This design was run with a modified .lib file in place of the original IHP SG13G2 PDK's. Gate delays, capacitances and power were changed (see the excerpt below), so these are not the results of the original IHP SG13G2. The PDK's .lef, .gds and wire RC files are unchanged.

**config.mk**
```make
export PLATFORM = ihp-sg13g2
export DESIGN_NAME = fp_norm_shifter
export DESIGN_NICKNAME = d
export VERILOG_FILES = /design/src/rtl/fpu_pkg.sv /design/src/rtl/fp_lzc24.sv /design/src/rtl/fp_norm_shifter.sv
export SDC_FILE = /design/constraint.sdc
export NUM_CORES = 1
export LEC_CHECK = 0
export BUFFER_PORTS_ARGS = -buffer_cell sg13g2_buf_2
export CAP_MARGIN = 20
export CORE_AREA = 20 20 199 202
export DETAILED_ROUTE_END_ITERATION = 6
export DIE_AREA = 0 0 219 222
export LIB_FILES = /design/modified/sg13g2_stdcell_typ_1p20V_25C.lib
export SETUP_SLACK_MARGIN = 0.2
export SLEW_MARGIN = 20
export SYNTH_ARGS = -nofsm -noshare
export SYNTH_HDL_FRONTEND = slang
export SYNTH_HIERARCHICAL = 1
export SYNTH_SLANG_ARGS = --single-unit
```
**constraint.sdc**
```tcl
create_clock -name clk -period 2.27 [get_ports clk]
set_input_delay 0.454 -clock clk [delete_from_list [all_inputs] [get_ports clk]]
set_output_delay 0.454 -clock clk [all_outputs]
set_load 0.05 [all_outputs]
```
**src/rtl/fpu_pkg.sv**
```systemverilog
// Shared FPU types and widths for single-precision normalisation.
package fpu_pkg;

    localparam int unsigned MANT_W = 24;
    localparam int unsigned EXP_W  = 8;
    localparam int unsigned FRAC_W = MANT_W - 1;
    localparam int unsigned GRS_W  = 3;
    localparam int unsigned LZC_W  = 5;
    localparam int unsigned E_W    = EXP_W + 2;

    localparam logic [EXP_W-1:0] EXP_MAX = 8'hFF;

    typedef enum logic {
        DIR_L = 1'b0,
        DIR_R = 1'b1
    } norm_dir_t;

    typedef struct packed {
        logic zero;
        logic ovf;
        logic unf;
    } norm_flags_t;

endpackage

```
**src/rtl/fp_lzc24.sv**
```systemverilog
// Combinational leading-zero count of a 24-bit significand; an all-zero input returns 24.
module fp_lzc24
    import fpu_pkg::*;
(
    input  logic [MANT_W-1:0] mant,
    output logic [LZC_W-1:0]  count
);

    // Later (higher) set bits overwrite earlier ones, so the MSB-most one wins.
    always_comb begin
        count = LZC_W'(MANT_W);
        for (int i = 0; i < MANT_W; i++) begin
            if (mant[i]) begin
                count = LZC_W'(MANT_W - 1 - i);
            end
        end
    end

endmodule

```
**src/rtl/fp_norm_shifter.sv**
```systemverilog
// FPU post-add normalisation: two-stage valid/ready pipeline, shift + exponent adjust + flags.
// Optional round-to-nearest-even enabled by defining FP_NORM_ROUND_EN.
module fp_norm_shifter
    import fpu_pkg::*;
(
    input  logic              clk,
    input  logic              rst_n,
    input  logic              in_valid,
    output logic              in_ready,
    input  logic              in_cout,
    input  logic [MANT_W-1:0] in_mant,
    input  logic [GRS_W-1:0]  in_grs,
    input  logic [EXP_W-1:0]  in_exp,
    input  logic              in_sign,
    output logic              out_valid,
    input  logic              out_ready,
    output logic              out_sign,
    output logic [EXP_W-1:0]  out_exp,
    output logic [FRAC_W-1:0] out_frac,
    output logic              out_zero,
    output logic              out_ovf,
    output logic              out_unf
);

    localparam logic signed [E_W-1:0] E_OVF  = 10'sd255;
    localparam logic signed [E_W-1:0] E_ZERO = 10'sd0;
    localparam logic signed [E_W-1:0] E_ONE  = 10'sd1;

    if (MANT_W != 24) begin : g_mant_w_check
        $error("fp_norm_shifter supports MANT_W == 24 only");
    end

    logic              s1_valid;
    norm_dir_t         s1_dir;
    logic [MANT_W-1:0] s1_mant;
    logic [EXP_W-1:0]  s1_exp;
    logic              s1_sign;
    logic              s1_zero;
    logic [LZC_W-1:0]  s1_n;
    logic              s2_valid;
    norm_flags_t       s2_flags;
    logic              s1_ready;
    logic              s2_ready;
    logic [LZC_W-1:0]  lz_count;

`ifdef FP_NORM_ROUND_EN
    logic [GRS_W-1:0]  s1_grs;
`else
    logic              unused_grs;
    assign unused_grs = ^in_grs;
`endif

    assign s2_ready  = ~s2_valid | out_ready;
    assign s1_ready  = ~s1_valid | s2_ready;
    assign in_ready  = s1_ready;
    assign out_valid = s2_valid;
    assign out_zero  = s2_flags.zero;
    assign out_ovf   = s2_flags.ovf;
    assign out_unf   = s2_flags.unf;

    fp_lzc24 u_lzc (
        .mant  (in_mant),
        .count (lz_count)
    );

    // Stage 1: capture operands together with shift direction and distance.
    always_ff @(posedge clk or negedge rst_n) begin
        if (!rst_n) begin
            s1_valid <= 1'b0;
            s1_dir   <= DIR_L;
            s1_mant  <= '0;
            s1_exp   <= '0;
            s1_sign  <= 1'b0;
            s1_zero  <= 1'b0;
            s1_n     <= '0;
`ifdef FP_NORM_ROUND_EN
            s1_grs   <= '0;
`endif
        end else if (s1_ready) begin
            s1_valid <= in_valid;
            if (in_valid) begin
                s1_dir  <= in_cout ? DIR_R : DIR_L;
                s1_mant <= in_mant;
                s1_exp  <= in_exp;
                s1_sign <= in_sign;
                s1_zero <= ~in_cout & (in_mant == '0);
                s1_n    <= lz_count;
`ifdef FP_NORM_ROUND_EN
                s1_grs  <= in_grs;
`endif
            end
        end
    end

    logic signed [E_W-1:0] e_base;
    logic signed [E_W-1:0] e_norm;
    logic [FRAC_W-1:0]     frac_rn;
    logic [FRAC_W-1:0]     frac_c;
    logic [EXP_W-1:0]      exp_c;
    norm_flags_t           flags_c;
    logic                  unused_hidden;

    assign e_base = $signed({2'b00, s1_exp});

`ifdef FP_NORM_ROUND_EN
    localparam int unsigned W_W   = MANT_W + GRS_W;
    localparam int unsigned SIG_W = MANT_W + 1;
    logic [W_W-1:0]   w_sh;
    logic             round_up;
    logic [SIG_W-1:0] sig_rnd;
`else
    logic [MANT_W-1:0] m_sh;
`endif

    // Stage 2 datapath: shift, exponent adjust and (optionally) RNE rounding.
    always_comb begin
        e_norm        = '0;
        frac_rn       = '0;
        unused_hidden = 1'b0;
`ifdef FP_NORM_ROUND_EN
        w_sh     = '0;
        round_up = 1'b0;
        sig_rnd  = '0;
        if (s1_dir == DIR_R) begin
            // The bit shifted out of the working significand folds into sticky.
            w_sh   = {1'b1, s1_mant, s1_grs[GRS_W-1], |s1_grs[GRS_W-2:0]};
            e_norm = e_base + E_ONE;
        end else begin
            w_sh   = {s1_mant, s1_grs} << s1_n;
            e_norm = e_base - $signed({5'b0, s1_n});
        end
        round_up = w_sh[2] & (w_sh[3] | w_sh[1] | w_sh[0]);
        sig_rnd  = {1'b0, w_sh[W_W-1:GRS_W]} + SIG_W'(round_up);
        if (sig_rnd[MANT_W]) begin
            frac_rn = '0;
            e_norm  = e_norm + E_ONE;
        end else begin
            frac_rn = sig_rnd[FRAC_W-1:0];
        end
        unused_hidden = sig_rnd[FRAC_W];
`else
        m_sh = '0;
        if (s1_dir == DIR_R) begin
            m_sh   = {1'b1, s1_mant[MANT_W-1:1]};
            e_norm = e_base + E_ONE;
        end else begin
            m_sh   = s1_mant << s1_n;
            e_norm = e_base - $signed({5'b0, s1_n});
        end
        frac_rn       = m_sh[FRAC_W-1:0];
        unused_hidden = m_sh[FRAC_W];
`endif
    end

    // Result selection with zero > overflow > underflow > normal priority.
    always_comb begin
        flags_c = '0;
        exp_c   = '0;
        frac_c  = '0;
        if (s1_zero) begin
            flags_c.zero = 1'b1;
        end else if (e_norm >= E_OVF) begin
            flags_c.ovf = 1'b1;
            exp_c       = EXP_MAX;
        end else if (e_norm <= E_ZERO) begin
            flags_c.unf = 1'b1;
        end else begin
            exp_c  = e_norm[EXP_W-1:0];
            frac_c = frac_rn;
        end
    end

    always_ff @(posedge clk or negedge rst_n) begin
        if (!rst_n) begin
            s2_valid <= 1'b0;
            out_sign <= 1'b0;
            out_exp  <= '0;
            out_frac <= '0;
            s2_flags <= '0;
        end else if (s2_ready) begin
            s2_valid <= s1_valid;
            if (s1_valid) begin
                out_sign <= s1_sign;
                out_exp  <= exp_c;
                out_frac <= frac_c;
                s2_flags <= flags_c;
            end
        end
    end

endmodule
```
**ihp-sg13g2_excerpts/config.mk**
```make
# Excerpt of ihp-sg13g2/config.mk
# The design's config.mk overrides what is set with ?=.
export DONT_USE_CELLS += \
sg13g2_lgcp_1 \
sg13g2_sighold \
sg13g2_slgcp_1 \
sg13g2_dfrbp_2
export IO_PLACER_V ?= Metal2
export IO_PLACER_H ?= Metal3
export CORE_MARGIN ?= 17.5
export PLACE_DENSITY ?= 0.65
export MIN_ROUTING_LAYER    ?= Metal2
export MAX_ROUTING_LAYER    ?= Metal5
```
**ihp-sg13g2_excerpts/tech.lef**
```lef
# Excerpt of ihp-sg13g2/lef/sg13g2_tech.lef
LAYER Metal1
  TYPE ROUTING ;
  DIRECTION HORIZONTAL ;
  PITCH 0.42 ;
  WIDTH 0.16 ;
END Metal1
LAYER Metal2
  TYPE ROUTING ;
  DIRECTION VERTICAL ;
  PITCH 0.48 ;
  WIDTH 0.20 ;
END Metal2
LAYER Metal3
  TYPE ROUTING ;
  DIRECTION HORIZONTAL ;
  PITCH 0.42 ;
  WIDTH 0.20 ;
END Metal3
LAYER Metal4
  TYPE ROUTING ;
  DIRECTION VERTICAL ;
  PITCH 0.48 ;
  WIDTH 0.20 ;
END Metal4
LAYER Metal5
  TYPE ROUTING ;
  DIRECTION HORIZONTAL ;
  PITCH 0.42 ;
  WIDTH 0.20 ;
END Metal5
# Excerpt of ihp-sg13g2/lef/sg13g2_stdcell.lef
SITE CoreSite
  CLASS CORE ;
  SIZE 0.48 BY 3.78 ;
END CoreSite
```
**ihp-sg13g2_excerpts/setRC.tcl**
```tcl
# Excerpt of ihp-sg13g2/setRC.tcl
# kohm/um and pF/um, for estimates until the routed wires are extracted.
set_layer_rc -layer Metal2 -resistance 2.53519E-03 -capacitance 1.69121E-04
set_layer_rc -layer Metal3 -resistance 1.54329E-03 -capacitance 1.82832E-04
set_layer_rc -layer Metal4 -resistance 6.31424E-04 -capacitance 1.66454E-04
set_layer_rc -layer Metal5 -resistance 6.84051E-04 -capacitance 8.57431E-05
set_wire_rc -signal -resistance 2.07259E-03 -capacitance 1.73072E-04
set_wire_rc -clock -resistance 2.48603E-03 -capacitance 1.44812E-04
```
**ihp-sg13g2_excerpts/modified/cells.lib**
```liberty
/* modified .lib: these are not the original PDK's values */
/* An excerpt, not the whole library; the values are the modified ones that the flow read. It holds,
   for a selection of cell families, the type with the most total area after synthesis of the first
   run. Some cells of the worst setup path after layout of the first run are included. Delay tables
   are given for some arcs of that path, cut to the rows and columns near its slews and loads. Of an
   arc's conditions, only those that set its delay on the path are kept. The other tables are
   samples, cut to their first index points. Everything else is left out. */
/* /design/modified/sg13g2_stdcell_typ_1p20V_25C.lib (modified) */
library (sg13g2_stdcell_typ_1p20V_25C) {
  delay_model : table_lookup;
  capacitive_load_unit (1,pf);
  leakage_power_unit : "1pW";
  time_unit : "1ns";
  voltage_unit : "1V";
  input_threshold_pct_fall : 50;
  input_threshold_pct_rise : 50;
  nom_voltage : 1.2;
  output_threshold_pct_fall : 50;
  output_threshold_pct_rise : 50;
  slew_lower_threshold_pct_fall : 20;
  slew_lower_threshold_pct_rise : 20;
  slew_upper_threshold_pct_fall : 80;
  slew_upper_threshold_pct_rise : 80;
  power_lut_template (POWER_7x7ds1) {
    variable_1 : input_transition_time;
    variable_2 : total_output_net_capacitance;
  }
  lu_table_template (TIMING_DELAY_7x7ds1) {
    variable_1 : input_net_transition;
    variable_2 : total_output_net_capacitance;
  }
  power_lut_template (passive_POWER_7x1ds1) {
    variable_1 : input_transition_time;
  }
  cell (sg13g2_a21o_1) {
    area : 12.7008;
    pin (X) {
      direction : "output";
      function : "((A1*A2)+B1)";
      timing () {
        related_pin : "A2";
        timing_sense : positive_unate;
        timing_type : combinational;
        when : "!B1";
        cell_rise (TIMING_DELAY_7x7ds1) {
          index_1 ("0.0186, 0.0966, 0.174, 0.3294, 0.6408, 1.263");
          index_2 ("0.001, 0.0234, 0.039, 0.0648");
          values ( \
            "0.0889254, 0.163042, 0.209142, 0.28461", \
            "0.123807, 0.198368, 0.244465, 0.320012", \
            "0.14928, 0.224991, 0.271165, 0.346838", \
            "0.187709, 0.265488, 0.311656, 0.38724", \
            "0.243679, 0.32686, 0.373364, 0.448708", \
            "0.319466, 0.414536, 0.461292, 0.536398" \
          );
        }
      }
    }
    pin (A1) {
      direction : "input";
      capacitance : 0.00233712;
    }
    pin (A2) {
      direction : "input";
      capacitance : 0.00241431;
    }
    pin (B1) {
      direction : "input";
      capacitance : 0.0022632;
    }
  }
  cell (sg13g2_a221oi_1) {
    area : 14.5152;
    pin (Y) {
      direction : "output";
      function : "!((A1*A2)+(B1*B2)+C1)";
      timing () {
        related_pin : "A1";
        timing_sense : negative_unate;
        timing_type : combinational;
        when : "(A2 * B1 * !B2 * !C1)";
        cell_rise (TIMING_DELAY_7x7ds1) {
          index_1 ("0.0186, 0.0966");
          index_2 ("0.001, 0.0234, 0.039");
          values ( \
            "0.11213, 0.322718, 0.467167", \
            "0.141894, 0.35469, 0.499499" \
          );
        }
      }
    }
    pin (A1) {
      direction : "input";
      capacitance : 0.00255123;
    }
    pin (A2) {
      direction : "input";
      capacitance : 0.00258212;
    }
    pin (B1) {
      direction : "input";
      capacitance : 0.0025151;
    }
    pin (B2) {
      direction : "input";
      capacitance : 0.00259771;
    }
    pin (C1) {
      direction : "input";
      capacitance : 0.00245607;
    }
  }
  cell (sg13g2_a22oi_1) {
    area : 10.8486;
    cell_leakage_power : 316.612;
    pin (Y) {
      direction : "output";
      function : "!((A1*A2)+(B1*B2))";
    }
    pin (A1) {
      direction : "input";
      capacitance : 0.0026691;
    }
    pin (A2) {
      direction : "input";
      capacitance : 0.00266229;
    }
    pin (B1) {
      direction : "input";
      capacitance : 0.00261257;
    }
    pin (B2) {
      direction : "input";
      capacitance : 0.00259324;
    }
  }
  cell (sg13g2_and2_1) {
    area : 9.072;
    cell_leakage_power : 145.867;
    pin (X) {
      direction : "output";
      function : "(A*B)";
      timing () {
        related_pin : "A";
        timing_sense : positive_unate;
        timing_type : combinational;
        cell_rise (TIMING_DELAY_7x7ds1) {
          index_1 ("0.0186, 0.0966, 0.174");
          index_2 ("0.001, 0.0234, 0.039");
          values ( \
            "0.0775681, 0.158046, 0.209178", \
            "0.11523, 0.196847, 0.24789", \
            "0.139945, 0.222528, 0.273836" \
          );
        }
      }
    }
    pin (A) {
      direction : "input";
      capacitance : 0.00195777;
    }
    pin (B) {
      direction : "input";
      capacitance : 0.00195281;
    }
  }
  cell (sg13g2_buf_1) {
    area : 7.2576;
    cell_leakage_power : 178.714;
    pin (X) {
      direction : "output";
      function : "A";
      timing () {
        related_pin : "A";
        timing_sense : positive_unate;
        timing_type : combinational;
        cell_rise (TIMING_DELAY_7x7ds1) {
          index_1 ("0.0966, 0.174");
          index_2 ("0.0234, 0.039");
          values ( \
            "0.131321, 0.16973", \
            "0.150286, 0.188622" \
          );
        }
      }
    }
    pin (A) {
      direction : "input";
      capacitance : 0.00210495;
    }
  }
  cell (sg13g2_dfrbpq_1) {
    area : 48.9888;
    cell_leakage_power : 781.089;
    pin (Q) {
      direction : "output";
      function : "IQ";
      timing () {
        related_pin : "CLK";
        timing_sense : non_unate;
        timing_type : rising_edge;
        cell_fall (TIMING_DELAY_7x7ds1) {
          index_1 ("0.0186, 0.0966");
          index_2 ("0.0234, 0.039, 0.0648");
          values ( \
            "0.144291, 0.168174, 0.207593", \
            "0.170329, 0.194306, 0.233704" \
          );
        }
      }
    }
    pin (CLK) {
      direction : "input";
      capacitance : 0.00218805;
      internal_power () {
        rise_power (passive_POWER_7x1ds1) {
          index_1 ("0.0186, 0.0966, 0.174");
          values ( \
            "0.0150236, 0.0144983, 0.0145342" \
          );
        }
      }
    }
    pin (D) {
      direction : "input";
      capacitance : 0.0011215;
    }
    pin (RESET_B) {
      direction : "input";
      capacitance : 0.00401846;
    }
    ff (IQ,IQN) {
      clear : "RESET_B'";
      clocked_on : "CLK";
      next_state : "D";
    }
  }
  cell (sg13g2_inv_1) {
    area : 5.4432;
    cell_leakage_power : 83.1642;
    pin (Y) {
      direction : "output";
      function : "!(A)";
      timing () {
        related_pin : "A";
        timing_sense : negative_unate;
        timing_type : combinational;
        cell_rise (TIMING_DELAY_7x7ds1) {
          index_1 ("0.0186, 0.0966");
          index_2 ("0.001, 0.0234");
          values ( \
            "0.0148066, 0.0611258", \
            "0.02868, 0.0917129" \
          );
        }
      }
    }
    pin (A) {
      direction : "input";
      capacitance : 0.00226529;
    }
  }
  cell (sg13g2_mux2_1) {
    area : 18.144;
    cell_leakage_power : 413.85;
    pin (X) {
      direction : "output";
      function : "(!S*A0)+(S*A1)";
      timing () {
        related_pin : "A0";
        timing_sense : positive_unate;
        timing_type : combinational;
        cell_rise (TIMING_DELAY_7x7ds1) {
          index_1 ("0.0186, 0.0966, 0.174");
          index_2 ("0.001, 0.0234, 0.039");
          values ( \
            "0.0964255, 0.182619, 0.236797", \
            "0.13977, 0.226369, 0.280665", \
            "0.169266, 0.256955, 0.311426" \
          );
        }
      }
      internal_power () {
        related_pin : "S";
        rise_power (POWER_7x7ds1) {
          index_1 ("0.0186, 0.0966");
          index_2 ("0.001, 0.0234, 0.039");
          values ( \
            "0.0151582, 0.0157938, 0.0158397", \
            "0.0150057, 0.015609, 0.0157066" \
          );
        }
      }
    }
    pin (A0) {
      direction : "input";
      capacitance : 0.00222444;
    }
    pin (A1) {
      direction : "input";
      capacitance : 0.00230769;
    }
    pin (S) {
      direction : "input";
      capacitance : 0.00404025;
    }
  }
  cell (sg13g2_nand2_1) {
    area : 7.2576;
    cell_leakage_power : 92.62;
    pin (Y) {
      direction : "output";
      function : "!(A*B)";
    }
    pin (A) {
      direction : "input";
      capacitance : 0.00317452;
    }
    pin (B) {
      direction : "input";
      capacitance : 0.00327593;
    }
  }
  cell (sg13g2_nand2b_1) {
    area : 9.072;
    pin (Y) {
      direction : "output";
      function : "!(!A_N*B)";
      timing () {
        related_pin : "A_N";
        timing_sense : positive_unate;
        timing_type : combinational;
        cell_fall (TIMING_DELAY_7x7ds1) {
          index_1 ("0.0186, 0.0966");
          index_2 ("0.001, 0.0234");
          values ( \
            "0.0419757, 0.10632", \
            "0.0635549, 0.128296" \
          );
        }
      }
    }
    pin (A_N) {
      direction : "input";
      capacitance : 0.0024664;
    }
    pin (B) {
      direction : "input";
      capacitance : 0.00332791;
    }
  }
  cell (sg13g2_nor2_1) {
    area : 7.2576;
    cell_leakage_power : 193.212;
    pin (Y) {
      direction : "output";
      function : "!(A+B)";
      timing () {
        related_pin : "A";
        timing_sense : negative_unate;
        timing_type : combinational;
        cell_rise (TIMING_DELAY_7x7ds1) {
          index_1 ("0.0186, 0.0966, 0.174");
          index_2 ("0.001, 0.0234, 0.039");
          values ( \
            "0.0314609, 0.129688, 0.197022", \
            "0.049208, 0.15303, 0.220591", \
            "0.058851, 0.173397, 0.241819" \
          );
        }
      }
    }
    pin (A) {
      direction : "input";
      capacitance : 0.00319271;
    }
    pin (B) {
      direction : "input";
      capacitance : 0.00306501;
    }
  }
  cell (sg13g2_o21ai_1) {
    area : 9.072;
    cell_leakage_power : 184.894;
    pin (Y) {
      direction : "output";
      function : "!((A1+A2)*B1)";
      timing () {
        related_pin : "A1";
        timing_sense : negative_unate;
        timing_type : combinational;
        cell_fall (TIMING_DELAY_7x7ds1) {
          index_1 ("0.0966, 0.174, 0.3294");
          index_2 ("0.001, 0.0234, 0.039");
          values ( \
            "0.0468558, 0.112995, 0.15471", \
            "0.057527, 0.132031, 0.175394", \
            "0.0713408, 0.162911, 0.211169" \
          );
        }
      }
      internal_power () {
        related_pin : "B1";
        rise_power (POWER_7x7ds1) {
          index_1 ("0.0186, 0.0966");
          index_2 ("0.001, 0.0234");
          values ( \
            "0.00286539, 0.00373432", \
            "0.0026059, 0.00333497" \
          );
        }
      }
    }
    pin (A1) {
      direction : "input";
      capacitance : 0.00289953;
    }
    pin (A2) {
      direction : "input";
      capacitance : 0.00287292;
    }
    pin (B1) {
      direction : "input";
      capacitance : 0.00276028;
    }
  }
  cell (sg13g2_or2_1) {
    area : 9.072;
    cell_leakage_power : 188.428;
    pin (X) {
      direction : "output";
      function : "(A+B)";
      timing () {
        related_pin : "A";
        timing_sense : positive_unate;
        timing_type : combinational;
        cell_rise (TIMING_DELAY_7x7ds1) {
          index_1 ("0.0186, 0.0966");
          index_2 ("0.001, 0.0234, 0.039");
          values ( \
            "0.040584, 0.0880855, 0.119357", \
            "0.0673419, 0.11522, 0.14653" \
          );
        }
      }
    }
    pin (A) {
      direction : "input";
      capacitance : 0.00224656;
    }
    pin (B) {
      direction : "input";
      capacitance : 0.00209038;
    }
  }
  cell (sg13g2_xnor2_1) {
    area : 14.5152;
    cell_leakage_power : 225.93;
    pin (Y) {
      direction : "output";
      function : "!(A^B)";
      timing () {
        related_pin : "A";
        timing_sense : non_unate;
        timing_type : combinational;
        cell_rise (TIMING_DELAY_7x7ds1) {
          index_1 ("0.0186, 0.0966");
          index_2 ("0.001, 0.0234");
          values ( \
            "0.0511323, 0.17523", \
            "0.0770215, 0.205468" \
          );
        }
      }
    }
    pin (A) {
      direction : "input";
      capacitance : 0.00449743;
    }
    pin (B) {
      direction : "input";
      capacitance : 0.00407065;
    }
  }
}
```
(results with the modified .lib)
Word-level counts from Yosys, hierarchy flattened. Cells that the tools add are included. Widths: inputs -> output; s select.

$mul: 0. Shift-type cells: 1. Equality and inequality tests: 0. $add $sub $neg: 2. Divide/modulo/power cells: 0. Muxes and demuxes: 38. Bitwise operators: 6. Reduce and logical (&&, ||, !) cells: 3. Magnitude comparators: 2.

Operators by type and width (count): $mux 23 (4); $mux 5 (16); $mux 4 (8); $logic_not 24->1 (1); $mux 8 (3); $shl 24x5->23 (1); $ge 10x9->1 const B (1); $le 10x1->1 const B (1); $mux 10 (1); $add 8x1->9 const B (1); $sub 8x5->9 (1); $mux 1 (5); $reduce_and 2->1 (2); $not 1->1 (3); $mux 2 (1); $or 1x1->1 (2); $and 1x1->1 (1).

Output and inout port bits: 37. Memory bits (read-only): 0. Word-level logic and storage cells: 66. Bits in writable memories: 0. Memories: 0. Bits in latches: 0. Bits in registers: 77.

Depth between registers and ports, before layout. Gate-level depths: netlist of the first run.

Depth after elaboration: 24. Depth in mapped cells: 12. Gate-level depth less buffers: 8.

By module. Netlist of the first run, hierarchy kept.

Modules (own cells, without submodules): fp_norm_shifter (sequential area each 3772.1 sq um, area each 8976.6 sq um, cells each 531, instances 1); fp_lzc24 (sequential area each 0.0 sq um, area each 464.5 sq um, cells each 50, instances 1).

Worst setup path before layout of the first run. OpenSTA, ideal clock, no wires.

Path kind: register to register. From: register s1_n[0]. To: register out_frac[12]. Clock period less this slack: 1.371 ns. Path buffers: 3. Path slack: 0.899 ns. Arrival time: 1.290 ns. Library setup time: 0.081 ns. Cell stages (with the launch flop): 12. Cell sequence: dfrbpq_1 > buf_8 > nor2b_2 > a221oi_1 > a22oi_1 > a21o_1 > a21o_1 > a221oi_1 > a21o_1 > buf_8 > buf_16 > o21ai_1.

Cells in the longest elaborated chain, start to end: 6. Elaborated cells on any way between the ends: 9.

RTL lines: from (decl) (RTL line fp_norm_shifter.sv:39) `logic [LZC_W-1:0] s1_n;`; from (signal assigned) (RTL line fp_norm_shifter.sv:87) `s1_n <= lz_count;`; $sub 8x5->9 (RTL line fp_norm_shifter.sv:148) `e_norm = e_base - $signed({5'b0, s1_n});`; $mux 10 (RTL line fp_norm_shifter.sv:143) `if (s1_dir == DIR_R) begin`; $le 10x1->1 (RTL line fp_norm_shifter.sv:165) `end else if (e_norm <= E_ZERO) begin`; $mux 23 (RTL line fp_norm_shifter.sv:165); $mux 23 (*) (RTL line fp_norm_shifter.sv:162) `end else if (e_norm >= E_OVF) begin`; $mux 23 (*) (RTL line fp_norm_shifter.sv:160) `if (s1_zero) begin`; to (signal assigned) (RTL line fp_norm_shifter.sv:185) `out_frac <= frac_c;`; to (decl) (RTL line fp_norm_shifter.sv:19) `output logic [FRAC_W-1:0] out_frac,`.

Mark *: on every way between the ends. The rest lies on a longest branch, timed or not. A chain may end at the register's enable or synchronous reset.

Final worst setup path of the first run.
From: register s1_exp[0]. To: register out_frac[20].

Cells in the longest elaborated chain, start to end: 6. Elaborated cells on any way between the ends: 8.

RTL lines: from (decl) (RTL line fp_norm_shifter.sv:36) `logic [EXP_W-1:0] s1_exp;`; from (signal assigned) (RTL line fp_norm_shifter.sv:84) `s1_exp <= in_exp;`; $sub 8x5->9 or $add 8x1->9 (tied branches) (RTL line fp_norm_shifter.sv:148, fp_norm_shifter.sv:145); $mux 10 (*) (RTL line fp_norm_shifter.sv:143); $le 10x1->1 (RTL line fp_norm_shifter.sv:165); $mux 23 (RTL line fp_norm_shifter.sv:165); $mux 23 (*) (RTL line fp_norm_shifter.sv:162); $mux 23 (*) (RTL line fp_norm_shifter.sv:160).

Marked as above.

Use of the excerpt's cells after synthesis of the first run.
Cells by type: dfrbpq_1 (count 77, total area 3772.1 sq um); mux2_1 (count 91, total area 1651.1 sq um); o21ai_1 (count 51, total area 462.7 sq um); nand2_1 (count 59, total area 428.2 sq um); a22oi_1 (count 29, total area 314.6 sq um); a21o_1 (count 20, total area 254.0 sq um); buf_1 (count 32, total area 232.2 sq um); nand2b_1 (count 25, total area 226.8 sq um); nor2_1 (count 31, total area 225.0 sq um); a221oi_1 (count 12, total area 174.2 sq um); inv_1 (count 17, total area 92.5 sq um); or2_1 (count 9, total area 81.6 sq um); and2_1 (count 6, total area 54.4 sq um); xnor2_1 (count 3, total area 43.5 sq um); other types (21) (count 119, total area 1427.9 sq um); all cells (count 581, total area 9441.0 sq um).

Cell delays on the worst setup path of the routed design of the first run. Extracted parasitics: loads include the wires, and delays are computed at the effective capacitance, not at the whole load.

Path kind: register to register. Clock arrival at the launching flip-flop: 0.2463 ns.

Arcs: dfrbpq_1 (timing arc CLK -> Q, edges rise -> fall, wire delay to the input 0.0000 ns, input transition 0.0222 ns, fanout 8, load 0.0424 pF, cell delay 0.1739 ns, arrival at the output 0.4202 ns); nand2b_1 (timing arc A_N -> Y, edges fall -> fall, wire delay to the input 0.0012 ns, input transition 0.0931 ns, fanout 4, load 0.0150 pF, cell delay 0.1030 ns, arrival at the output 0.5242 ns); a221oi_1 (timing arc B2 -> Y, edges fall -> rise, wire delay to the input 0.0001 ns, input transition 0.0675 ns, fanout 6, load 0.0241 pF, cell delay 0.3490 ns, arrival at the output 0.8733 ns); a21o_1 (timing arc A2 -> X, edges rise -> rise, wire delay to the input 0.0004 ns, input transition 0.3718 ns, fanout 1, load 0.0034 pF, cell delay 0.2039 ns, arrival at the output 1.0776 ns); a21o_1 (timing arc A2 -> X, edges rise -> rise, wire delay to the input 0.0000 ns, input transition 0.0385 ns, fanout 2, load 0.0092 pF, cell delay 0.1250 ns, arrival at the output 1.2026 ns); nand3_1 (timing arc B -> Y, edges rise -> fall, wire delay to the input 0.0001 ns, input transition 0.0557 ns, fanout 2, load 0.0068 pF, cell delay 0.0681 ns, arrival at the output 1.2709 ns); a221oi_1 (timing arc A1 -> Y, edges fall -> rise, wire delay to the input 0.0001 ns, input transition 0.0581 ns, fanout 2, load 0.0080 pF, cell delay 0.1935 ns, arrival at the output 1.4644 ns); a21o_1 (timing arc A2 -> X, edges rise -> rise, wire delay to the input 0.0001 ns, input transition 0.1722 ns, fanout 8, load 0.0370 pF, cell delay 0.2643 ns, arrival at the output 1.7287 ns); buf_1 (timing arc A -> X, edges rise -> rise, wire delay to the input 0.0010 ns, input transition 0.1664 ns, fanout 8, load 0.0350 pF, cell delay 0.1766 ns, arrival at the output 1.9064 ns); o21ai_1 (timing arc A1 -> Y, edges rise -> fall, wire delay to the input 0.0008 ns, input transition 0.1310 ns, fanout 1, load 0.0038 pF, cell delay 0.0602 ns, arrival at the output 1.9673 ns).

Arrival time: 1.9674 ns. Data required time: 2.4352 ns. Path slack: 0.4678 ns.

(results with the modified .lib)
==> results of run 1 <==
-- power by group --
part / switching [W] / internal, W
Clock: 0.000406 / 0.00122
Sequential: 0.000135 / 0.00294
Combinational: 0.000747 / 0.000743
Total: 0.00129 / 0.00490
-- metal layers --
metal | vias to the layer above | track usage (%) | wire [µm]
Metal5 | - | 0 | 3
Metal4 | 2 | 0.0829 | 410
Metal3 | 68 | 10.8 | 10700
Metal2 | 2105 | 12.3 | 9430
Metal1 | 2363 | - | -
-- layout make-up --
cell class / count / area (µm²)
clock buffer: 17 / 749
clock inverter: 3 / 16.3
fill: 2066 / 20900
inverter: 18 / 99.8
multi-input combinational: 440 / 5080
sequential: 77 / 3770
timing repair buffer: 131 / 1090
-- cell usage in the layout (no fill, tap or decap), types with 2 or more instances in the layout --
| cell type | Yosys | final |
|---|---|---|
| buf_2 | 7 | 75 |
| a21o_1 | 20 | 20 |
| buf_1 | 32 | 56 |
| nand3b_1 | 4 | 4 |
| a22oi_1 | 29 | 29 |
| inv_1 | 17 | 20 |
| nor4_1 | 17 | 17 |
| or2_1 | 9 | 9 |
| nor2_1 | 31 | 31 |
| nor3_1 | 18 | 18 |
| o21ai_1 | 51 | 51 |
| or3_1 | 3 | 3 |
| nor2b_1 | 10 | 10 |
| xnor2_1 | 3 | 3 |
| dfrbpq_1 | 77 | 77 |
| and2_1 | 6 | 6 |
| and3_1 | 4 | 4 |
| mux4_1 | 4 | 4 |
| or4_1 | 2 | 2 |
| nand3_1 | 14 | 14 |
| a221oi_1 | 12 | 12 |
| buf_16 | 2 | 16 |
| nand2b_1 | 25 | 25 |
| nand4_1 | 3 | 3 |
| a21oi_1 | 20 | 20 |
| mux2_1 | 91 | 91 |
| nand2_1 | 59 | 59 |
-- worst min-delay path: stages, from the launching register on --
cell	delay (ns)
dfrbpq_1	0.12
nand2_1	0.02
o21ai_1	0.02
-- kinds of logic (layout without fill, tap and decap cells) --
logic type | count (synthesis) | in the layout
simple gates | 210 | 210
compound gates | 132 | 132
mux | 95 | 95
flops | 77 | 77
buf+inv | 64 | 169
xor+xnor | 3 | 3
-- per-stage QoR --
| step | power, W | setup WS [ns] |
|---|---|---|
| global route | 0.00641 | 0.315 |
| detailed placement | 0.00459 | 0.469 |
| global placement | 0.00457 | 0.512 |
| CTS | 0.00623 | 0.450 |
| floorplan | 0.00420 | 0.899 |
| finish | 0.00619 | 0.468 |
-- flip-flops by register name, summed over array words and instances, names as in the netlist, 5 cells and up --
signal    count
s1_exp        8
out_exp       8
s1_mant      24
s1_n          5
out_frac     23
-- worst min path at each step --
stage | startpoint | to | slack, ns | cells past startpoint
final | out_frac[7] | out_frac[7] | 0.18 | 2
after detailed placement | out_frac[7] | out_frac[7] | 0.18 | 2
after global routing | out_frac[7] | out_frac[7] | 0.19 | 2
after CTS | out_frac[7] | out_frac[7] | 0.18 | 2
after floorplan | s1_valid | out_valid | 0.18 | 1
after global placement | out_frac[6] | out_frac[6] | 0.18 | 2
==> run_results.csv, run 1 <==
group,metric,value,unit
synthesis,synth_comb_area_leader,"simple AND/OR/NAND/NOR gates",
floorplanning,tap_cells,0,
timing,max_slew.worst_pin.slew,0.372,ns
worst_setup_path,r2r_start,"s1_exp[0]",
global_route,overflow,0,
floorplanning,core,31700,µm²
worst_setup_path,path_cells,"nand2b_1 -> a221oi_1 -> a21o_1 -> a21o_1 -> nand3_1 -> a221oi_1 -> a21o_1 -> buf_1 -> o21ai_1",
worst_setup_path,crit_path_max_fanout,8,
layout,nNetsFinal,726,
global_route,antenna_found_initial,0,
detailed_routing,drtAntennaViolNets,0,
worst_setup_path,r2r-end,"out_frac[20]",
detailed_routing,vias,4538,
worst_setup_path,cp_num_cells,9,
power,ir_drop,12.5,mV
worst_setup_path,r2r_setup_slack,0.47,ns
global_route,grtUsageTotal,5.77,%
layout,fin_util,34.1,%
synthesis,synthCells,581,
worst_setup_path,critical_path.max_stage_delay,0.35,ns
worst_setup_path,cp_top_family,"compound AO/OA/AOI/OAI gates",
timing,drv_slew,0,
synthesis,synth_top_area_share,40.0,%
floorplanning,die_w,219,µm
synthesis,synth_area_leader_cell,"dfrbpq_1",
clock_tree,clockBufferDepth,2,
worst_setup_path,critPathLaunchType,"register",
detailed_routing,routed_wl,20500,µm
timing,whs,0.181,ns
clock_tree,cts-buffers-inserted,17,
synthesis,synthTopCellsByCount,"mux2_1, dfrbpq_1, nand2_1, o21ai_1, buf_1",
clock_tree,cts_hold_buf,0,
clock_tree,cts_setup_buffers,0,
synthesis,ys_warn_count,4,
timing,hold_viol,0,
place,dpl_cell_area,10000,µm²
worst_setup_path,r2r_cells,9,
timing,rsz0062_at_grt,"no",
worst_setup_path,critPathSlowestCell,"a221oi_1",
synthesis,synth_compound_area_share,14.7,%
layout,drive_gt1_share,14.1,%
run,drv_cap,0,
synthesis,yosys.area_share.simple,19.6,%
layout,n_antenna_cell,0,
hold_path,hold_class,"register to register",
synthesis,ys_seq_elements,77,
timing,min_period,1.80,ns
layout,stdcell_area,10800,µm²
layout,stdcell_count,686,
synthesis,yosysMostFrequentCell,"mux2_1",
timing,slew_headroom,85.2,%
synthesis,ys_seq_area_share,40.0,%
timing,drv_fanout,1,
worst_setup_path,critical_path_class,"register to register",
worst_setup_path,cp-endpoint,"out_frac[20]",
detailed_routing,dr.pass1.iters,6,
detailed_routing,wl_per_cell,30.0,µm
synthesis,syn_area_per_cell,16.3,µm²
clock_tree,clock_sinks,77,
clock_tree,htree_levels,4,
floorplanning,rows,47,
timing,max_freq,555,MHz
place,dp_cells,666,
floorplanning,start_util,29.8,%
floorplanning,die-area,48600,µm²
synthesis,ys.flop_type,"dfrbpq_1",
synthesis,ys_types,35,
clock_tree,clock_latency,0.25,ns
clock_tree,clock_tree.root_cell,"buf_8",
detailed_routing,drcViolationCount,0,
worst_setup_path,startpoint,"s1_exp[0]",
power,powerDensity,573,nW/µm²
timing,setup_tns,0,ns
run_status,violations,"fanout limit",
global_route,grt_pass1_vias,4918,
global_route,grt_max_degree,17,
timing,clock_skew,0.00920,ns
floorplanning,die_y,222,µm
clock_tree,post_cts_resized,0,
worst_setup_path,worst-path-buf-inv,1,
detailed_routing,viasPerCell,6.62,
power,p_leak,2110,nW
worst_setup_path,worst_path_most_repeated_cell,"a21o_1",
layout,layout-area-overhead-vs-synth,14.5,%
timing,setup_viol,0,
detailed_routing,initialDrtViolationCount,224,
clock_tree,cts.clk_slew.worst_paths,0.02,ns
place,portBuffers,74,
floorplanning,io_pins,78,
place,dp_hpwl,16600,µm
worst_setup_path,arrival,1.97,ns
synthesis,synth-xor-area-share,0.461,%
synthesis,synthMuxAreaShare,19.1,%
place,place_congestion,0.517,
global_route,grt_pass1_wl,32000,µm
clock_tree,tritoncts,"done",
timing,min_period_over_period,79.4,%
synthesis,synth_fp_nets,622,
synthesis,syn_area,9440,µm²
worst_setup_path,worst_setup_path_end_kind,"register",
run_status,status,"complete, but fails checks",
synthesis,synth_area_leaders,"dfrbpq_1, mux2_1, o21ai_1",
worst_setup_path,cp.required,2.44,ns
No activity file was read; power rests on OpenSTA's default activity.
==> run 2: changes to the inputs <==
clock period = 1.9 ns   (was 2.27 ns; I/O delays follow)
(results with the modified .lib)
==> run 2 against run 1 <==
The run still ends with fanout limit unresolved. Utilization increased by 0.21 points. Hold slack improved by 0.00059 ns. Clock skew is 0.0025 ns lower. Wire length up 0.53%. First-iteration DRC count unchanged. Global-route usage decreased by 0.090 points. Clock-buffer cell count unchanged. Critical path type unchanged. Largest power group unchanged. Highest routed layer unchanged.
==> run_results.csv, run 2 (synthesized netlist as in run 1, its figures left out) <==
group,metric,value,unit
floorplanning,die_w,219,µm
timing,drv_slew,0,
floorplanning,die_y,222,µm
clock_tree,cts-buffers-inserted,17,
floorplanning,tap_cells,0,
worst_setup_path,critPathLaunchType,"register",
detailed_routing,wl_per_cell,29.8,µm
worst_setup_path,worst-path-buf-inv,3,
floorplanning,core,31700,µm²
detailed_routing,drcViolationCount,0,
floorplanning,die-area,48600,µm²
run_status,status,"complete, but fails checks",
run,drv_cap,0,
global_route,grt_pass1_wl,31400,µm
worst_setup_path,arrival,1.76,ns
global_route,grt_max_degree,17,
detailed_routing,initialDrtViolationCount,224,
place,place_congestion,0.512,
timing,min_period_over_period,84.0,%
clock_tree,clock_latency,0.25,ns
layout,stdcell_area,10900,µm²
place,dp_hpwl,16600,µm
worst_setup_path,cp_top_family,"multiplexers",
power,p_leak,2100,nW
worst_setup_path,critical_path_class,"register to register",
detailed_routing,routed_wl,20700,µm
worst_setup_path,r2r-end,"out_frac[14]",
hold_path,hold_class,"register to register",
detailed_routing,viasPerCell,6.55,
worst_setup_path,r2r_cells,10,
hold_path,hold_depth,2,
worst_setup_path,r2r_setup_slack,0.30,ns
global_route,grtUsageTotal,5.68,%
place,dpl_cell_area,10100,µm²
timing,slew_headroom,90.4,%
detailed_routing,dr.pass1.iters,4,
timing,drv_fanout,1,
detailed_routing,vias,4539,
global_route,antenna_found_initial,0,
timing,setup_tns,0,ns
layout,regMostFlops,"s1_mant",
place,portBuffers,74,
detailed_routing,wl_metal4,418,µm
worst_setup_path,r2r_start,"s1_n[0]",
timing,clock_skew,0.00668,ns
hold_path,hp-start,"out_exp[2]",
timing,setup_viol,0,
clock_tree,tritoncts,"done",
worst_setup_path,worst_path_most_repeated_cell,"mux2_1",
timing,rsz0062_at_grt,"no",
clock_tree,cts.clk_slew.worst_paths,0.02,ns
power,ir_drop,9.97,mV
timing,max_freq,627,MHz
clock_tree,clock_tree.root_cell,"buf_8",
timing,hold_viol,0,
hold_path,min_to,"out_exp[2]",
worst_setup_path,critPathSlowestCell,"mux2_1",
layout,nNetsFinal,733,
clock_tree,htree_levels,4,
layout,largestRegisters,"s1_mant: 24 flops, out_frac: 23 flops",
global_route,overflow,0,
worst_setup_path,critical_path.max_stage_delay,0.22,ns
detailed_routing,drtAntennaViolNets,0,
floorplanning,io_pins,78,
clock_tree,clockBufferDepth,2,
clock_tree,cts_hold_buf,0,
clock_tree,clock_sinks,77,
layout,drive_gt1_share,15.2,%
worst_setup_path,crit_path_max_fanout,8,
layout,final_cell_mix,"mux2_1, buf_2, dfrbpq_1",
worst_setup_path,cp.required,2.06,ns
layout,stdcell_count,693,
layout,final_common_cell,"mux2_1",
detailed_routing,wl_metal3,10600,µm
timing,setup_ws,0.305,ns
worst_setup_path,path_cells,"buf_1 -> buf_2 -> buf_2 -> mux2_1 -> mux2_1 -> mux2_1 -> mux2_1 -> a22oi_1 -> or2_1 -> o21ai_1",
detailed_routing,routedLengthmetal2,9610,µm
power,powerDensity,680,nW/µm²
worst_setup_path,worst_setup_path_end_kind,"register",
floorplanning,rows,47,
global_route,grt_pass1_vias,4829,
timing,min_period,1.60,ns
place,dp_cells,668,
layout,n_antenna_cell,0,
layout,layout-area-overhead-vs-synth,15.2,%
place,preCtsSetupSlack,0.155,ns
timing,max_slew.worst_pin.slew,0.242,ns
run_status,violations,"fanout limit",
floorplanning,start_util,29.8,%
layout,largest_reg_flops,24,
layout,fin_util,34.3,%
==> run 2: power breakdown <==
| group | total [W] | switching, W | internal, W |
|---|---|---|---|
| logic | 0.00179 | 0.000892 | 0.000893 |
| clock network | 0.00194 | 0.000477 | 0.00146 |
| registers | 0.00368 | 0.000166 | 0.00351 |
==> run 2: area by class of cell <==
class	instances	area (µm²)
Timing Repair Buffer	138	1150
Inverter	18	99.8
Clock inverter	3	16.3
Multi-Input combinational cell	440	5090
Clock buffer	17	749
Fill cell	2062	20800
Sequential cell	77	3770
==> run 2: worst min-delay path: cells and delay by family (launching register included) <==
kind	cells	cell delay, ns
AND/OR/NAND/NOR	1	0.02
AO/OA/AOI/OAI	1	0.02
flip-flops	1	0.12
==> run 2: worst max-delay path by stage <==
| stage | start | end | slack [ns] | cells past startpoint |
|---|---|---|---|---|
| after floorplan | s1_n[0] | out_frac[12] | 0.53 | 11 |
| after global placement | s1_exp[0] | out_frac[15] | 0.16 | 9 |
| after detailed placement | s1_exp[0] | out_frac[16] | 0.16 | 9 |
| after CTS | s1_n[0] | out_frac[14] | 0.20 | 10 |
| after global routing | s1_exp[0] | out_frac[15] | 0.22 | 9 |
| final | s1_n[0] | out_frac[14] | 0.30 | 10 |
==> run 2: timing repair <==
action,CTS,global route
gates resized for setup,1,4
cloned,0,0
setup buffers,1,4
hold endpoints to repair,0,0
pin swaps,1,3
setup endpoints to repair,15,18
==> run 2: through the flow <==
stage / hold slack (ns) / total power, W
floorplan: 0.183 / 0.00501
global placement: 0.178 / 0.00547
detailed placement: 0.181 / 0.00549
CTS: 0.185 / 0.00745
global route: 0.194 / 0.00766
finish: 0.182 / 0.00740
==> run 2: metal layers <==
metal | GRT usage (%) | part of all wire [%] | up-vias
Metal1 | - | - | 2379
Metal2 | 12.3 | 46 | 2081
Metal3 | 10.5 | 51 | 74
Metal4 | 0.0645 | 2.0 | 5
Metal5 | 0 | 0.12 | -
==> run 3: changes to the inputs <==
clock period = 1.7 ns   (was 1.9 ns; I/O delays follow)
(results with the modified .lib)
==> run 3 against run 2 <==
The flow still finishes with violations (fanout limit). Non-clock buffer count increased by 11. Utilization increased by 0.51 points. Register-to-register slack got worse by 0.07 ns. Clock skew increased by 0.0012 ns. Clock-buffer cell count unchanged. Sequential share of layout area decreased by 0.46 points. Die area unchanged. Flip-flop and latch count unchanged. Via count increased by 2.5%. Largest power group unchanged. Highest routed layer unchanged.
==> run_results.csv, run 3 (synthesized netlist as in run 1, its figures left out) <==
group,metric,value,unit
worst_setup_path,cp_top_family,"compound AO/OA/AOI/OAI gates",
layout,largest_reg_flops,24,
timing,slew_headroom,90.4,%
worst_setup_path,cp_num_cells,9,
hold_path,hp-start,"out_frac[22]",
power,combPwrFrac,24.5,%
power,p_int,0.00659,W
floorplanning,rows,47,
global_route,antenna_found_initial,0,
layout,regMostFlops,"s1_mant",
timing,max_freq,684,MHz
floorplanning,start_util,29.8,%
global_route,grt_pass1_wl,32500,µm
layout,final_common_cell,"mux2_1",
clock_tree,clock_tree.root_cell,"buf_8",
clock_tree,tritoncts,"done",
global_route,grt_max_degree,17,
worst_setup_path,path_cells,"inv_2 -> a221oi_1 -> a22oi_1 -> a21o_1 -> a21o_1 -> a221oi_1 -> a21o_2 -> buf_2 -> o21ai_1",
layout,largestRegisters,"s1_mant: 24 flops, out_frac: 23 flops",
worst_setup_path,r2r_cells,9,
detailed_routing,initialDrtViolationCount,216,
detailed_routing,wl_metal4,568,µm
power,seq_power_share,49.3,%
worst_setup_path,r2r_start,"s1_exp[1]",
timing,rsz0062_at_grt,"yes",
timing,drv_slew,0,
worst_setup_path,critical_path_class,"register to register",
power,p_leak,2090,nW
layout,n_antenna_cell,0,
floorplanning,die_w,219,µm
timing,clock_skew,0.00785,ns
worst_setup_path,startpoint,"s1_exp[1]",
detailed_routing,wl_metal3,10700,µm
place,place_congestion,0.513,
detailed_routing,vias,4651,
detailed_routing,viasPerCell,6.61,
power,clockPowerShare,26.2,%
floorplanning,die_y,222,µm
detailed_routing,wl_per_cell,30.2,µm
power,switching_share,21.0,%
layout,regArea,3780,µm²
run,drv_cap,0,
run_status,violations,"fanout limit",
timing,min_period,1.46,ns
hold_path,hold_depth,2,
clock_tree,cts_hold_buf,0,
clock_tree,htree_levels,4,
hold_path,hold_class,"register to register",
layout,fillers,2067,
place,preCtsSetupSlack,0.0719,ns
timing,hold_viol,0,
clock_tree,clock_sinks,77,
detailed_routing,dr.pass1.iters,4,
timing,drv_fanout,1,
power,ir_drop,6.91,mV
clock_tree,cts.clk_slew.worst_paths,0.02,ns
floorplanning,core,31700,µm²
worst_setup_path,crit_path_max_fanout,6,
detailed_routing,drcViolationCount,0,
detailed_routing,drtAntennaViolNets,0,
place,portBuffers,74,
layout,layout-area-overhead-vs-synth,16.9,%
floorplanning,die-area,48600,µm²
floorplanning,tap_cells,0,
timing,setup_tns,0,ns
timing,setup_ws,0.237,ns
global_route,overflow,0,
power,powerDensity,756,nW/µm²
worst_setup_path,worst-path-buf-inv,2,
detailed_routing,routedLengthmetal2,9920,µm
power,p_sw,0.00175,W
worst_setup_path,critPathLaunchType,"register",
worst_setup_path,critPathSlowestCell,"a21o_2",
layout,final_cell_mix,"mux2_1, buf_2, dfrbpq_1",
clock_tree,cts-buffers-inserted,17,
clock_tree,clock_latency,0.25,ns
worst_setup_path,cp.required,1.87,ns
clock_tree,clockBufferDepth,2,
layout,drive_gt1_share,16.8,%
worst_setup_path,critical_path.max_stage_delay,0.23,ns
global_route,grt_pass1_vias,4798,
worst_setup_path,arrival,1.63,ns
timing,min_period_over_period,86.0,%
layout,multi_input_area,5110,µm²
timing,max_slew.worst_pin.slew,0.240,ns
run_status,status,"complete, but fails checks",
layout,nNetsFinal,744,
worst_setup_path,worst_setup_path_end_kind,"register",
global_route,grtUsageTotal,5.83,%
floorplanning,io_pins,78,
timing,setup_viol,0,
detailed_routing,routed_wl,21300,µm
place,dp_hpwl,17000,µm
[run 3: metrics by stage]
stage	util, %	instance area, µm²	cells	hold WS, ns	total power [W]
2_1_floorplan	-	9440	581	0.183	0.00560
3_5_place_dp	32.0	10200	677	0.180	0.00616
5_1_grt	34.8	11000	704	0.184	0.00863
3_3_place_gp	32.0	10200	677	0.179	0.00613
4_1_cts	34.5	11000	699	0.184	0.00836
6_report	34.8	11000	704	0.181	0.00834
[run 3: layout make-up]
| cell class | count | share of cell area (%) |
|---|---|---|
| Multi-Input combinational cell | 440 | 46.3 |
| Sequential cell | 77 | 34.2 |
| Inverter | 18 | 0.904 |
| Clock inverter | 3 | 0.148 |
| Clock buffer | 17 | 6.79 |
| Timing Repair Buffer | 149 | 11.7 |
[run 3: power by group through the flow]
stage          clock network, W  registers (W)  logic (W)
6_report                0.00219        0.00411    0.00205
3_3_place_gp                  0        0.00412    0.00201
3_5_place_dp                  0        0.00413    0.00203
2_1_floorplan                 0        0.00441    0.00119
5_1_grt                 0.00229        0.00415    0.00220
4_1_cts                 0.00222        0.00411    0.00204
[run 3: repair_timing]
item                       in CTS  in global routing
gates cloned                    0                  0
setup endpoints to repair      23                 25
setup buffers                   2                  5
gates resized for setup         4                 11
pin swaps                       2                 19
[run 3: worst min-delay path, stage by stage (launching register included)]
cell and delay [ns]:
dfrbpq_1 0.12, nand2_1 0.02, o21ai_1 0.02
[run 3: final timing paths]
kind                                endpoint  slack (ns)
worst max-delay path             out_frac[2]        0.24
min in group asynchronous          s1_exp[2]        0.26
worst min-delay path            out_frac[22]        0.18
max in group asynchronous        out_frac[2]        1.05
worst max register to register   out_frac[2]        0.24
worst min register to register  out_frac[22]        0.18
[run 3: layer usage]
metal	track usage, %	vias up	part of all wire (%)
Metal1	-	2398	-
Metal2	13.3	2149	47
Metal3	10.3	95	50
Metal4	0.0552	9	2.7
Metal5	0	-	0.37
